[src/rtl/sprite_line_renderer.sv]
// sprite_line_renderer
//   Per-scanline sprite compositor on the VGA pixel clock. Game logic writes an
//   NUM_SPRITES-entry sprite table. While a line is blanking, the table is scanned
//   (one entry per cycle) and up to MAX_PER_LINE vertically-hit sprites are latched
//   into slots. During active video each pixel takes the colour of the
//   lowest-numbered slot that covers it horizontally. If no slot covers it, the
//   pixel takes BG_COLOR.
// Ports
//   VGAclock, resetN        pixel clock, async active-low reset
//   xPos, yPos              timing counters (active: x 161..800, y 0..479)
//   spriteWe/Idx/X/Y/Color/En  table write port
//   rgb, pixelValid         registered pixel colour, one clock after xPos/yPos
//   scanBusy                high while the per-line scan runs
//   lineOverflow            sticky: a line had more hits than slots
module sprite_line_renderer #(
    parameter int         NUM_SPRITES  = 8,
    parameter int         MAX_PER_LINE = 4,
    parameter int         SPRITE_SIZE  = 16,
    parameter logic [7:0] BG_COLOR     = 8'h00
) (
    input  logic                           VGAclock,
    input  logic                           resetN,
    input  logic [10:0]                    xPos,
    input  logic [10:0]                    yPos,
    input  logic                           spriteWe,
    input  logic [$clog2(NUM_SPRITES)-1:0] spriteIdx,
    input  logic [9:0]                     spriteX,
    input  logic [9:0]                     spriteY,
    input  logic [7:0]                     spriteColor,
    input  logic                           spriteEn,
    output logic [7:0]                     rgb,
    output logic                           pixelValid,
    output logic                           scanBusy,
    output logic                           lineOverflow
);
    localparam int          IDX_W = $clog2(NUM_SPRITES);
    localparam int          CNT_W = $clog2(MAX_PER_LINE + 1);
    localparam logic [10:0] SZ    = 11'(SPRITE_SIZE);
    localparam logic [10:0] ROWS  = 11'd480;
    localparam logic [10:0] X0    = 11'd161;
    localparam logic [10:0] X1    = 11'd800;

    typedef struct packed {
        logic [9:0] x;
        logic [9:0] y;
        logic [7:0] color;
        logic       en;
    } entry_t;

    typedef struct packed {
        logic       vld;
        logic [9:0] x;
        logic [7:0] color;
    } slot_t;

    typedef enum logic [1:0] {IDLE, SCAN, DISPLAY} state_t;

    entry_t                          tbl [NUM_SPRITES];
    slot_t  [MAX_PER_LINE-1:0]       slots_q, slots_d;
    state_t                          state_q, state_d;
    logic   [IDX_W-1:0]              idx_q, idx_d;
    logic   [CNT_W-1:0]              cnt_q, cnt_d;
    logic                            ovf_q, ovf_d;

    // ---------------- sprite table ----------------
    always_ff @(posedge VGAclock or negedge resetN) begin
        if (!resetN) begin
            for (int i = 0; i < NUM_SPRITES; i++) tbl[i] <= '0;
        end else if (spriteWe) begin
            tbl[spriteIdx] <= '{x: spriteX, y: spriteY, color: spriteColor, en: spriteEn};
        end
    end

    // ---------------- scan FSM ----------------
    entry_t cur;
    logic   vhit;
    logic   line_edge, line_start;

    assign cur        = tbl[idx_q];
    // 11-bit compare so a sprite near the bottom never wraps to row 0
    assign vhit       = cur.en && (yPos >= {1'b0, cur.y}) && (yPos < ({1'b0, cur.y} + SZ));
    assign line_edge  = (xPos == 11'd0);
    assign line_start = line_edge && (yPos < ROWS);

    always_comb begin
        state_d = state_q;
        idx_d   = idx_q;
        cnt_d   = cnt_q;
        slots_d = slots_q;
        ovf_d   = ovf_q;
        if (line_edge) begin
            // Start of every line, from any state. A line start that arrives
            // mid-scan restarts the scan cleanly.
            idx_d   = '0;
            cnt_d   = '0;
            slots_d = '0;
            state_d = line_start ? SCAN : IDLE;
        end else begin
            case (state_q)
                SCAN: begin
                    if (vhit) begin
                        if (cnt_q < CNT_W'(MAX_PER_LINE)) begin
                            for (int k = 0; k < MAX_PER_LINE; k++) begin
                                if (cnt_q == CNT_W'(k)) begin
                                    slots_d[k].vld   = 1'b1;
                                    slots_d[k].x     = cur.x;
                                    slots_d[k].color = cur.color;
                                end
                            end
                            cnt_d = cnt_q + 1'b1;
                        end else begin
                            ovf_d = 1'b1;
                        end
                    end
                    if (idx_q == IDX_W'(NUM_SPRITES - 1)) state_d = DISPLAY;
                    else                                   idx_d   = idx_q + 1'b1;
                end
                IDLE, DISPLAY: ;
                default: state_d = IDLE;
            endcase
        end
    end

    always_ff @(posedge VGAclock or negedge resetN) begin
        if (!resetN) begin
            state_q <= IDLE;
            idx_q   <= '0;
            cnt_q   <= '0;
            slots_q <= '0;
            ovf_q   <= 1'b0;
        end else begin
            state_q <= state_d;
            idx_q   <= idx_d;
            cnt_q   <= cnt_d;
            slots_q <= slots_d;
            ovf_q   <= ovf_d;
        end
    end

    assign scanBusy     = (state_q == SCAN);
    assign lineOverflow = ovf_q;

    // ---------------- pixel path ----------------
    logic [10:0]             px;
    logic                    active;
    logic [MAX_PER_LINE-1:0] hhit;
    logic [7:0]              pix_color;

    assign px     = xPos - X0;
    assign active = (state_q == DISPLAY) && (yPos < ROWS) && (xPos >= X0) && (xPos <= X1);

    // px never exceeds 639 while active, so sprites past the right edge clip
    generate
        for (genvar k = 0; k < MAX_PER_LINE; k++) begin : g_hit
            assign hhit[k] = slots_q[k].vld && (px >= {1'b0, slots_q[k].x})
                           && (px < ({1'b0, slots_q[k].x} + SZ));
        end
    endgenerate

    // Slots fill in table order, so the lowest hit slot is the highest priority
    always_comb begin
        pix_color = BG_COLOR;
        for (int k = MAX_PER_LINE - 1; k >= 0; k--) begin
            if (hhit[k]) pix_color = slots_q[k].color;
        end
    end

    always_ff @(posedge VGAclock or negedge resetN) begin
        if (!resetN) begin
            rgb        <= 8'h00;
            pixelValid <= 1'b0;
        end else begin
            rgb        <= active ? pix_color : 8'h00;
            pixelValid <= active;
        end
    end

endmodule
[config.mk]
export PLATFORM = ihp-sg13g2
export DESIGN_NAME = sprite_line_renderer
export DESIGN_NICKNAME = d
export VERILOG_FILES = /design/src/rtl/sprite_line_renderer.sv
export SDC_FILE = /design/constraint.sdc
export NUM_CORES = 1
export LEC_CHECK = 0
export BUFFER_PORTS_ARGS = -buffer_cell sg13g2_buf_2
export CORE_MARGIN = 25
export CORE_UTILIZATION = 45
export CTS_CLUSTER_DIAMETER = 120
export DETAILED_ROUTE_END_ITERATION = 7
export PLACE_DENSITY = 0.73
export SLEW_MARGIN = 20
export SYNTH_ARGS = -nofsm -noshare
export SYNTH_HDL_FRONTEND = slang
export SYNTH_SLANG_ARGS = --single-unit
[constraint.sdc]
create_clock -name VGAclock -period 3.8 [get_ports VGAclock]
set_input_delay 0 -clock VGAclock [delete_from_list [all_inputs] [get_ports VGAclock]]
set_output_delay 0 -clock VGAclock [all_outputs]
set_load 0.01 [all_outputs]
# After elaboration in Yosys (flattened, before gate mapping)
# Cells that the tools add are included.
dict set report word_totals {
  inputBits 57
  word_cells 152
  regBits 326
  out_inout_bits 11
}
dict set report classes {
  n_addsub 8
  magnitude_cmp 17
  n_eq_ne 9
  reduce_logical 34
  n_mux 30
  n_bitwise 4
}
# cell n
set ops {}
lappend ops {{$mux 76} 4}
lappend ops {{$bwmux 232} 1}
lappend ops {{$bmux 29 s3} 1}
lappend ops {{$demux 29 s3} 1}
lappend ops {{$mux 29} 3}
lappend ops {{$mux 19} 4}
lappend ops {{$add 10x5->11 const B} 5}
lappend ops {{$ge 11x10->1} 5}
lappend ops {{$lt 11x11->1} 5}
lappend ops {{$mux 8} 5}
lappend ops {{$mux 3} 7}
lappend ops {{$reduce_and 4->1} 5}
lappend ops {{$logic_and 1x1->1} 15}
lappend ops {{$reduce_bool 2->1} 7}
lappend ops {{$ge 11x8->1 const B} 1}
lappend ops {{$le 11x10->1 const B} 1}
lappend ops {{$logic_not 11->1} 1}
lappend ops {{$lt 11x9->1 const B} 1}
lappend ops {{$sub 11x8->11 const B} 1}
lappend ops {{$ge 4x4->1 const B} 2}
lappend ops {{$not 3->4} 2}
lappend ops {{$add 3x1->3 const B} 2}
lappend ops {{$eq 3x2->1 const B} 2}
lappend ops {{$lt 4x1->1 const B} 1}
lappend ops {{other kinds (16)} 20}

# Longest topological paths before layout
# Gate-level depths: netlist of run 1.
dict set report logic_depth {
  depth_word 10
  depth_mapped 18
  depth_no_buf 11
}

# Least setup slack after synthesis of run 1
# OpenSTA, ideal clock, no wires.
dict set report synth_path {
  path_type {flip-flop to flip-flop}
  startpoint {reg idx_q[1]}
  endpoint {reg slots_q[10] (netlist bit)}
  path_buffers 7
  required_time_ns 3.678
  slack_ns 1.706
  arrival_time_ns 1.972
  setup_time_ns 0.122
  period_less_slack_ns 2.094
  stages_incl_launch_ff 18
  path_cell_list {dfrbpq_1 buf_16 mux4_1 mux2_1 buf_1 and3_1 buf_1 and2_1 buf_2 nand4_1 nand2b_1 a22oi_1 o21ai_1 buf_4 and3_1 buf_4 buf_8 mux2_1}
}
dict set report synth_via {
  elab_chain_len 9
  elab_cells_between_ends 16
  classes_between {add/sub: 1; order compare: 2; mux: 8; bitwise: 1; reduce/logical: 4}
}
# element line
set synth_lines {}
lappend synth_lines {{start, declared} 61} ;# logic [IDX_W-1:0] idx_q, idx_d;
lappend synth_lines {{start signal, assigned} 133} ;# idx_q <= idx_d;
lappend synth_lines {{$not 3->4 (implied by the code) *} 79} ;# assign cur = tbl[idx_q];
lappend synth_lines {{$bmux 29 s3 *} 79}
lappend synth_lines {{$mux 29 (implied by the code) * (2 in a row)} 79}
lappend synth_lines {{$add 10x5->11 (tied with other cells)} 81} ;# assign vhit = cur.en && (yPos >= {1'b0, cur.y}) && (yPos < ({1'b0, cur.y} + SZ));
lappend synth_lines {{$lt 11x11->1 (tied with other cells)} 81}
lappend synth_lines {{$logic_and 1x1->1 / $mux 76 (equally long branches)} {81, 101}}
lappend synth_lines {{$reduce_bool 2->1 (no source line) / $mux 76 (equally long branches)} --}
lappend synth_lines {{$reduce_and 4->1 (no source line) / $mux 76 (equally long branches)} --}
lappend synth_lines {{end signal, assigned} 135} ;# slots_q <= slots_d;
lappend synth_lines {{end, declared} 59} ;# slot_t [MAX_PER_LINE-1:0] slots_q, slots_d;
# Every way passes the cells marked *; elsewhere a longest branch is shown, timed or not. The select of a mux whose other input is x is not followed.
# A chain may end at the register's enable or synchronous reset.

# Final worst setup path of run 1
dict set report layout_path {
  startpoint {reg idx_q[1]}
  endpoint {reg slots_q[72] (netlist bit)}
}
# The elaborated chain is that of the path after synthesis.

==> impl_metrics.toml, run 1 <==
[clock_tree]
clock_tree_sinks = 326
worst_skew_pair.late_latency_ns = 0.32
ctsRootBufferMaster = "sg13g2_buf_8"
cts_max_level = 3
cts_made_buffers = 50
postCtsResizedCells = 0
clkTransAtPathRegs_ns = 0.03
tritoncts = "done"
cts_setup_buffers = 0
clock_tree.buffer_depth = 3
cts_hold_repair.buffers = 30

[timing]
unrepaired_setup_endpoints_after_global_routing = "false"
fin_worst_skew_ns = 0.008404
fin_hold_viols = 0
layout_worst_path_cycle_share_pct = 84.85
number_of_max_fanout_violations_in_the_final_report = 0
tightest_slew_ns = 0.5700
finalWorstPathRequiredPeriod_ns = 3.224
slew_violations = 0
final-setup-viol-count = 0
max_freq_mhz = 310.1
setup_total_negative_slack_ns = 0
max_slew_margin_pct = 77.27

[detailed_routing]
route.vias.total = 13050
vias_per_cell = 7.132
drt_first_iter_violations = 882
drt-wirelength-per-cell_um = 34.06
drt-total-wl_um = 62300
drt_first_pass_iters = 5
route.antenna.remaining_nets = 0
drc_errors = 0

[logic_synthesis]
yosys.area_share.xor_xnor_pct = 1.263
syn-mean-instance-area_um2 = 19.57
synth-compound-area-share_pct = 7.042
share_of_synthesized_area_spent_on_multiplexers_pct = 24.38
post_synth_most_frequent_cells = "sg13g2_dfrbpq_1, sg13g2_mux2_1, sg13g2_buf_1"
synth_simple_gate_area_share_pct = 12.51
synth_top_flop_cell = "sg13g2_dfrbpq_1"
synth_nets = 1760
synth-seq-area-share_pct = 47.92
synth.yosys.warnings = 1
post_synth_inst_count = 1703
synth-seq-cells = 326
synth_comb_area_leader = "multiplexers"
synth.top_cell.area_share_pct = 47.92
yosys-top-cells-area = "sg13g2_dfrbpq_1, sg13g2_mux2_1, sg13g2_mux4_1"
biggest_area_consumer_among_synthesized_cells = "sg13g2_dfrbpq_1"
netlist_area_um2 = 33330
synth_cell_types = 35

[floorplan]
die-area_um2 = 103800
placeableCoreArea_um2 = 72910
ios = 68
die-width_um = 322.1
tapcell.inserted = 0
std_cell_rows = 71
start_util_pct = 45.71
dieHeight_um = 322.1

[global_route]
grt_use_total_pct = 7.793
number_of_antenna_violations_at_the_first_check_in_global_routing = 0
most_used_routing_layer_in_global_routing = "Metal2"
pin_count_of_the_biggest_net_entering_global_routing = 9
grt_pass1_wl_um = 97330
gr-usage-metal2_pct = 19.47
global_route.usage.metal4_pct = 0.02467
grt_pass1_vias = 13620
metal3_usage_pct = 12.38
grt.overflow.total = 0

[critical_path]
cp_slowest_stage_delay_ns = 0.50
worst_path_dominant_cell_family = "simple AND/OR/NAND/NOR gates"
crit_path_top_delay_cell = "sg13g2_nand4_1"
critical_path.most_common_cell = "sg13g2_buf_1"
crit-reg2reg-launch = "idx_q[1]"
worstSetupPathDepth = 14
worstReg2RegEnd = "slots_q[72]"
reg2regPathDepth = 14
arrival_ns = 3.42
critPathCaptureType = "register"
critical_path_buf_inv_count = 3
critical_path_peak_fanout = 8
reg2reg_slack_ns = 0.58
worstPathRequired_ns = 3.99
timing.setup.critical_path_class = "reg2reg"
critical_path.cell_chain = "buf_1, buf_1, mux2_1, mux4_1, nand3b_1, a221oi_1, nor2_1, or3_1, nand4_1, a21oi_1, o21ai_1, nand4_1, buf_1, mux2_1"
critPathLaunchType = "register"

[finish]
fin_area_um2 = 36140
design.final.nets = 1880
layout.area.seq_um2 = 15970
n_antenna_cell = 0
multiInputGateArea_um2 = 15060
finish.cell_count_without_fillers = 1829
syn_to_final_growth_pct = 8.433
filler_cell_count = 3885
drive_above_1_share_pct = 7.217

[pwr]
power_density_nw_per_um2 = 263.1
leakage_power_of_the_design_nw = 2569
ir_worst_vdd_mv = 6.855
fin_total_pwr_mw = 9.508

[placed_design]
detailed_place.area_um2 = 33250
dp.cells = 1741
place.port_buffers = 67
gp_congestion = 0.4962
dp_hpwl_um = 47270

[hold_path]
hold_end = "state_q[0]"
hold-path-cell-count = 4
holdCritPathClass = "in2reg"
min-delay-start = "yPos[9]"

[run_status]
run_status = "completed"

[job]
max_cap_viols = 0
[area by class of cell]
cell class,count,share of cell area (%)
clock buffer,57,6.612
timing repair buffer,276,6.643
inverter,56,0.8535
clock inverter,1,0.02008
multi-input combinational,1113,41.68
sequential,326,44.19
[kinds of logic (layout without fill, tap and decap cells)]
family | after synthesis | in the layout
XOR/XNOR | 29 | 29
buffers and inverters | 264 | 390
multiplexers | 384 | 384
AO/OA/AOI/OAI | 225 | 225
flip-flops | 326 | 326
AND/OR/NAND/NOR | 475 | 475
[registers in the layout, summed over array words and instances (netlist names)]
name,flops
cnt_q,3
idx_q,3
lineOverflow,1
pixelValid,1
rgb,8
slots_q,76
state_q,2
tbl,232
[layer usage]
metal / up-vias / routed length [µm]
Metal3: 303 / 27990
Metal5: - / 0
Metal1: 6544 / -
Metal4: 0 / 1550
Metal2: 6198 / 32760
[metrics by stage]
| step | util [%] | setup slack [ns] | hold WS [ns] |
|---|---|---|---|
| floorplan | - | 1.706 | 0.09701 |
| global placement | 45.60 | 0.7320 | 0.2395 |
| detailed placement | 45.60 | 0.6187 | 0.2378 |
| CTS | 49.56 | 0.5893 | 0.02058 |
| global route | 49.56 | 0.3346 | 0.03930 |
| finish | 49.56 | 0.5756 | 0.02711 |
[where the power goes]
part / total (mW) / internal [mW] / switching (mW)
Combinational: 1.03 / 0.565 / 0.468
Sequential: 5.47 / 5.26 / 0.210
Clock: 3.00 / 2.00 / 1.00
[worst max-delay path by stage]
stage,slack (ns),end,startpoint
after global routing,0.33,slots_q[68],idx_q[1]
after detailed placement,0.62,slots_q[69],idx_q[1]
after floorplan,1.71,slots_q[10],idx_q[1]
final,0.58,slots_q[72],idx_q[1]
after global placement,0.73,slots_q[68],idx_q[1]
after CTS,0.59,slots_q[72],idx_q[1]
[cells in the final DEF (no fill, tap or decap), types with 18 or more instances in the layout]
cell type,instances
sg13g2_dlygate4sd3_1,30
sg13g2_a22oi_1,29
sg13g2_nand2_1,101
sg13g2_nand3_1,65
sg13g2_nand4_1,19
sg13g2_nor3_1,23
sg13g2_dfrbpq_1,326
sg13g2_xnor2_1,18
sg13g2_inv_1,54
sg13g2_mux4_1,58
sg13g2_nor2_1,104
sg13g2_mux2_1,326
sg13g2_nand2b_1,28
sg13g2_a21oi_1,66
sg13g2_o21ai_1,77
sg13g2_buf_2,69
sg13g2_buf_16,48
sg13g2_and2_1,64
sg13g2_a221oi_1,33
sg13g2_buf_1,177
sg13g2_a21o_1,19
[worst min-delay path, cell delays in order]
cell and delay, ns:
sg13g2_buf_2 0.09, sg13g2_nor2_1 0.05, sg13g2_nand2_1 0.10, sg13g2_o21ai_1 0.08
Power figures use the tool's default switching activity.
==> inputs of run 2 (changes only) <==
==> constraint.sdc (replaced) <==
create_clock -name VGAclock -period 3.3 [get_ports VGAclock]
set_input_delay 0 -clock VGAclock [delete_from_list [all_inputs] [get_ports VGAclock]]
set_output_delay 0 -clock VGAclock [all_outputs]
set_load 0.01 [all_outputs]
==> run 2 against run 1 <==
  * Die area is the same
  * Non-clock buffer count stayed put
  * Final cell count did not move
  * Critical path type unchanged
  * Largest cell class unchanged
  * Highest routed layer is now Metal5
==> impl_metrics.toml, run 2 (synthesized netlist as in run 1, its figures left out) <==
[run_status]
run_status = "completed"

[pwr]
power_spent_charging_and_discharging_nets_mw = 1.925
ir_worst_vdd_mv = 3.181
relative_contribution_of_combinational_cells_to_total_power_pct = 10.8
share_clk_of_total_power_pct = 31.6
power.internal_mw = 9.015
power.share.switching_pct = 17.59
pwr-share-seq_pct = 57.6
power_density_nw_per_um2 = 302.7
leakage_power_of_the_design_nw = 2569

[clock_tree]
clock_tree.buffer_depth = 3
clock_tree_sinks = 326
cts_made_buffers = 50
worst_skew_pair.late_latency_ns = 0.32
cts_setup_buffers = 0
clkTransAtPathRegs_ns = 0.03
cts_max_level = 3
ctsRootBufferMaster = "sg13g2_buf_8"
postCtsResizedCells = 0
tritoncts = "done"

[critical_path]
timing.setup.critical_path_class = "reg2reg"
arrival_ns = 3.23
crit_path_top_delay_cell = "sg13g2_nand4_1"
critical_path_peak_fanout = 8
critical_path.cell_chain = "buf_1, mux2_1, mux4_1, nand3b_1, a221oi_1, nor2_1, or3_1, nand4_1, a21oi_1, o21ai_1, nand4_1, buf_2, mux2_1"
worst_path_dominant_cell_family = "simple AND/OR/NAND/NOR gates"
reg2reg_slack_ns = 0.27
critPathCaptureType = "register"
cp_slowest_stage_delay_ns = 0.49
crit-reg2reg-launch = "idx_q[1]"
reg2regPathDepth = 13
worstReg2RegEnd = "slots_q[68]"
critPathLaunchType = "register"
critical_path_buf_inv_count = 2
worstPathRequired_ns = 3.49
critPathLaunch = "idx_q[1]"
worstSetupPathDepth = 13

[global_route]
grt.overflow.total = 0
grt_use_total_pct = 7.672
pin_count_of_the_biggest_net_entering_global_routing = 9
grt_pass1_wl_um = 95720
grt_pass1_vias = 13480
number_of_antenna_violations_at_the_first_check_in_global_routing = 0

[hold_path]
hold_end = "state_q[0]"
min-delay-start = "yPos[9]"
hold-path-cell-count = 4
holdCritPathClass = "in2reg"

[finish]
finish.utilization_pct = 49.58
drive_above_1_share_pct = 7.600
number_of_flip_flops_in_the_largest_register = 232
layout.area.seq_um2 = 15970
finish.cell_count_without_fillers = 1829
n_antenna_cell = 0
reg_top3 = "tbl: 232 flops, slots_q: 76 flops, rgb: 8 flops"
commonest_non_fill_non_tap_cells_in_the_layout = "sg13g2_mux2_1, sg13g2_dfrbpq_1, sg13g2_buf_1"
syn_to_final_growth_pct = 8.471
multiInputGateArea_um2 = 15060
top_register = "tbl"
filler_cell_count = 3903
design.final.nets = 1880

[timing]
max_freq_mhz = 329.6
final-setup-viol-count = 0
fin_hold_viols = 0
max_slew_margin_pct = 72.13
number_of_max_fanout_violations_in_the_final_report = 0
slew_violations = 0
setup_total_negative_slack_ns = 0
final.setup.worst_slack_ns = 0.2658
fin_worst_skew_ns = 0.009540
finalWorstPathRequiredPeriod_ns = 3.034
tightest_slew_ns = 0.6989
layout_worst_path_cycle_share_pct = 91.95
unrepaired_setup_endpoints_after_global_routing = "false"

[placed_design]
dp.cells = 1741
dp_hpwl_um = 46740
placement.setup.worst_slack_ns = 0.3183
place.port_buffers = 67
gp_congestion = 0.5002

[detailed_routing]
drt_first_pass_iters = 7
route.antenna.remaining_nets = 0
vias_per_cell = 7.090
top_metal_layer_carrying_routed_signals = "Metal5"
detailroute.wirelength.metal4_um = 1630
route.vias.total = 12970
drt_first_iter_violations = 705
drt-wirelength-per-cell_um = 33.90
drc_errors = 0
detailroute.wirelength.metal3_um = 28290
drt-metal2-wl_um = 32090
drt-total-wl_um = 62010

[floorplan]
dieHeight_um = 322.1
tapcell.inserted = 0
placeableCoreArea_um2 = 72910
ios = 68
die-width_um = 322.1
std_cell_rows = 71
die-area_um2 = 103800
start_util_pct = 45.71

[job]
max_cap_viols = 0
run 2: layer usage:
metal   vias up  global-route usage (%)
Metal1     6558                       -
Metal3      309                   12.64
Metal4        2                 0.08224
Metal2     6099                   18.54
Metal5        -                       0
run 2: cell type report:
cell class                 count  area share [%]
clock buffer                  57           6.610
clock inverter                 1         0.02008
multi-input combinational   1113           41.66
inverter                      56          0.8532
timing repair buffer         276           6.675
sequential                   326           44.18
run 2: worst max path at each step:
stage	endpoint	slack (ns)
global placement	slots_q[62]	0.44
detailed placement	slots_q[67]	0.32
global route	slots_q[28]	0.006
floorplan	slots_q[10]	1.21
finish	slots_q[68]	0.27
CTS	slots_q[68]	0.25
run 2: what timing repair did:
| action | in CTS | in global routing |
|---|---|---|
| endpoints found under the hold margin | 233 | 0 |
| endpoints found under the setup margin | 0 | 0 |
| hold buffers | 30 | 0 |
run 2: power by group through the flow:
stage               Combinational, mW  Clock [mW]  Sequential [mW]
floorplan                       0.916           0             6.24
global placement                 1.11           0             6.33
detailed placement               1.15           0             6.34
CTS                              1.18        3.46             6.30
global route                     1.29        3.60             6.35
finish                           1.19        3.45             6.30
run 2: worst min-delay path, cell delays in order:
cell,delay (ns)
sg13g2_buf_2,0.08
sg13g2_nor2_1,0.05
sg13g2_nand2_1,0.11
sg13g2_o21ai_1,0.08
run 2: per-stage QoR:
stage / total power [mW] / hold slack (ns) / area [µm²]
6_report: 10.94 / 0.04111 / 36150
5_1_grt: 11.24 / 0.03510 / 36150
4_1_cts: 10.94 / 0.01739 / 36150
3_5_place_dp: 7.484 / 0.2393 / 33260
3_3_place_gp: 7.442 / 0.2400 / 33260
2_1_floorplan: 7.157 / 0.09701 / 33330
==> inputs of run 3 (changes only) <==
--- a/config.mk
+++ b/config.mk
@@ -5,7 +5,7 @@
 export SDC_FILE = /design/constraint.sdc
 export NUM_CORES = 1
 export LEC_CHECK = 0
-export BUFFER_PORTS_ARGS = -buffer_cell sg13g2_buf_2
+export BUFFER_PORTS_ARGS = -buffer_cell sg13g2_buf_4
 export CORE_MARGIN = 25
 export CORE_UTILIZATION = 45
 export CTS_CLUSTER_DIAMETER = 120
==> constraint.sdc (replaced) <==
create_clock -name VGAclock -period 3.1 [get_ports VGAclock]
set_input_delay 0 -clock VGAclock [delete_from_list [all_inputs] [get_ports VGAclock]]
set_output_delay 0 -clock VGAclock [all_outputs]
set_load 0.01 [all_outputs]
==> run 3 against run 2 <==
  * Total power rose by 6.8%
  * Final cell count rose by 0.44%
  * Count of clock-buffer cells in the layout did not move
  * Fmax rose by 5.1%
  * Via count rose by 1.5%
  * Sequential power rose by 6.5%
  * Flip-flop and latch count did not move
  * Combinational power rose by 8%
  * Critical path depth rose by 1
  * Highest routed layer unchanged
==> impl_metrics.toml, run 3 (synthesized netlist as in run 1, its figures left out) <==
[finish]
reg_top3 = "tbl: 232 flops, slots_q: 76 flops, rgb: 8 flops"
drive_above_1_share_pct = 8.111
design.final.nets = 1888
finish.utilization_pct = 50.23
top_register = "tbl"
filler_cell_count = 3849
n_antenna_cell = 0
commonest_non_fill_non_tap_cells_in_the_layout = "sg13g2_mux2_1, sg13g2_dfrbpq_1, sg13g2_buf_1"
fin_area_um2 = 36630
finish.cell_count_without_fillers = 1837
multiInputGateArea_um2 = 15060
number_of_flip_flops_in_the_largest_register = 232
syn_to_final_growth_pct = 9.903
layout.area.seq_um2 = 15970

[global_route]
grt.overflow.total = 0
grt_use_total_pct = 7.810
grt_pass1_wl_um = 97620
grt_pass1_vias = 13700
pin_count_of_the_biggest_net_entering_global_routing = 9
number_of_antenna_violations_at_the_first_check_in_global_routing = 0

[critical_path]
reg2regPathDepth = 14
critPathCaptureType = "register"
critPathLaunchType = "register"
crit-reg2reg-launch = "idx_q[1]"
critical_path_peak_fanout = 8
timing.setup.critical_path_class = "reg2reg"
critical_path.cell_chain = "buf_2, buf_1, mux2_1, mux4_1, nor2_1, a21o_1, a221oi_1, nand2_1, nand4_1, a21oi_1, o21ai_1, nand4_1, buf_4, mux2_1"
worstPathRequired_ns = 3.30
critPathLaunch = "idx_q[1]"
arrival_ns = 3.08
crit_path_top_delay_cell = "sg13g2_nand4_1"
cp_slowest_stage_delay_ns = 0.50

[job]
max_cap_viols = 0

[timing]
final-setup-viol-count = 0
number_of_max_fanout_violations_in_the_final_report = 0
max_freq_mhz = 346.5
hold_ws_ns = 0.02883
slew_violations = 0
layout_worst_path_cycle_share_pct = 93.11
fin_worst_skew_ns = 0.008006
tightest_slew_ns = 0.5778
max_slew_margin_pct = 76.96
setup_total_negative_slack_ns = 0
unrepaired_setup_endpoints_after_global_routing = "false"
finalWorstPathRequiredPeriod_ns = 2.886
fin_hold_viols = 0

[floorplan]
tapcell.inserted = 0
start_util_pct = 45.71
std_cell_rows = 71
dieHeight_um = 322.1
die-area_um2 = 103800
ios = 68
die-width_um = 322.1
placeableCoreArea_um2 = 72910

[clock_tree]
clock_tree.buffer_depth = 3
clkTransAtPathRegs_ns = 0.03
cts_max_level = 3
ctsRootBufferMaster = "sg13g2_buf_8"
postCtsResizedCells = 0
cts_setup_buffers = 0
clock_tree_sinks = 326
tritoncts = "done"
cts_made_buffers = 50
worst_skew_pair.late_latency_ns = 0.32

[placed_design]
dp.cells = 1749
detailed_place.area_um2 = 33740
dp_hpwl_um = 47470
gp_congestion = 0.5085
place.port_buffers = 67

[pwr]
leakage_power_of_the_design_nw = 2555
ir_worst_vdd_mv = 6.825
power_density_nw_per_um2 = 319.2

[detailed_routing]
drt-wirelength-per-cell_um = 34.39
route.antenna.remaining_nets = 0
route.vias.total = 13170
drc_errors = 0
drt_first_pass_iters = 5
drt_first_iter_violations = 782
vias_per_cell = 7.169
drt-total-wl_um = 63180

[hold_path]
hold-path-cell-count = 4
min-delay-start = "xPos[10]"
holdCritPathClass = "in2reg"

[run_status]
run_status = "completed"
==> run 3: cell types whose count changed in the layout (fill, tap and decap cells not counted), sizes merged <==
cell	previous run	this run
buf	303	311
==> run 3: power breakdown <==
part	switching [mW]	internal, mW
Combinational	0.573	0.712
Sequential	0.259	6.45
Clock	1.24	2.45
Total	2.07	9.62
==> run 3: metrics by stage <==
step	total power, mW	setup WS, ns
floorplan	7.619	1.006
global placement	7.947	0.3202
detailed placement	7.995	0.2086
CTS	11.70	0.1976
global route	12.01	0.0009497
finish	11.69	0.2136
==> run 3: worst max-delay path, delay by kind of cell, from the launching register on <==
family          cells  cell delay [ns]
simple gates        4             0.72
compound gates      4             0.66
buf+inv             3             0.59
flops               1             0.31
mux                 3             0.51
==> run 3: routing by layer <==
layer / track usage [%] / routed length [µm] / up-vias
Metal2: 18.92 / 32400 / 6242
Metal4: 0.06168 / 2058 / 6
Metal3: 12.85 / 28710 / 353
Metal5: 0 / 9 / -
Metal1: - / - / 6568
==> run 3: cell type report <==
cell class / count / share of cell area [%]
Sequential cell: 326 / 43.60
Inverter: 56 / 0.8421
Timing Repair Buffer: 284 / 7.891
Clock buffer: 57 / 6.524
Multi-Input combinational cell: 1113 / 41.12
Clock inverter: 1 / 0.01981
==> run 3: final timing paths <==
kind	end	slack (ns)
setup reg to reg	slots_q[71]	0.21
setup / recovery	slots_q[71]	0.21
min in group asynchronous	tbl[93]	0.26
hold reg to reg	lineOverflow	0.28
hold / removal	rgb[0]	0.03
max in group asynchronous	tbl[103]	1.78
==> run 3: repair_timing <==
| action | CTS | global route |
|---|---|---|
| endpoints found under the setup margin | 0 | 0 |
| endpoints found under the hold margin | 234 | 0 |
| hold buffers | 30 | 0 |
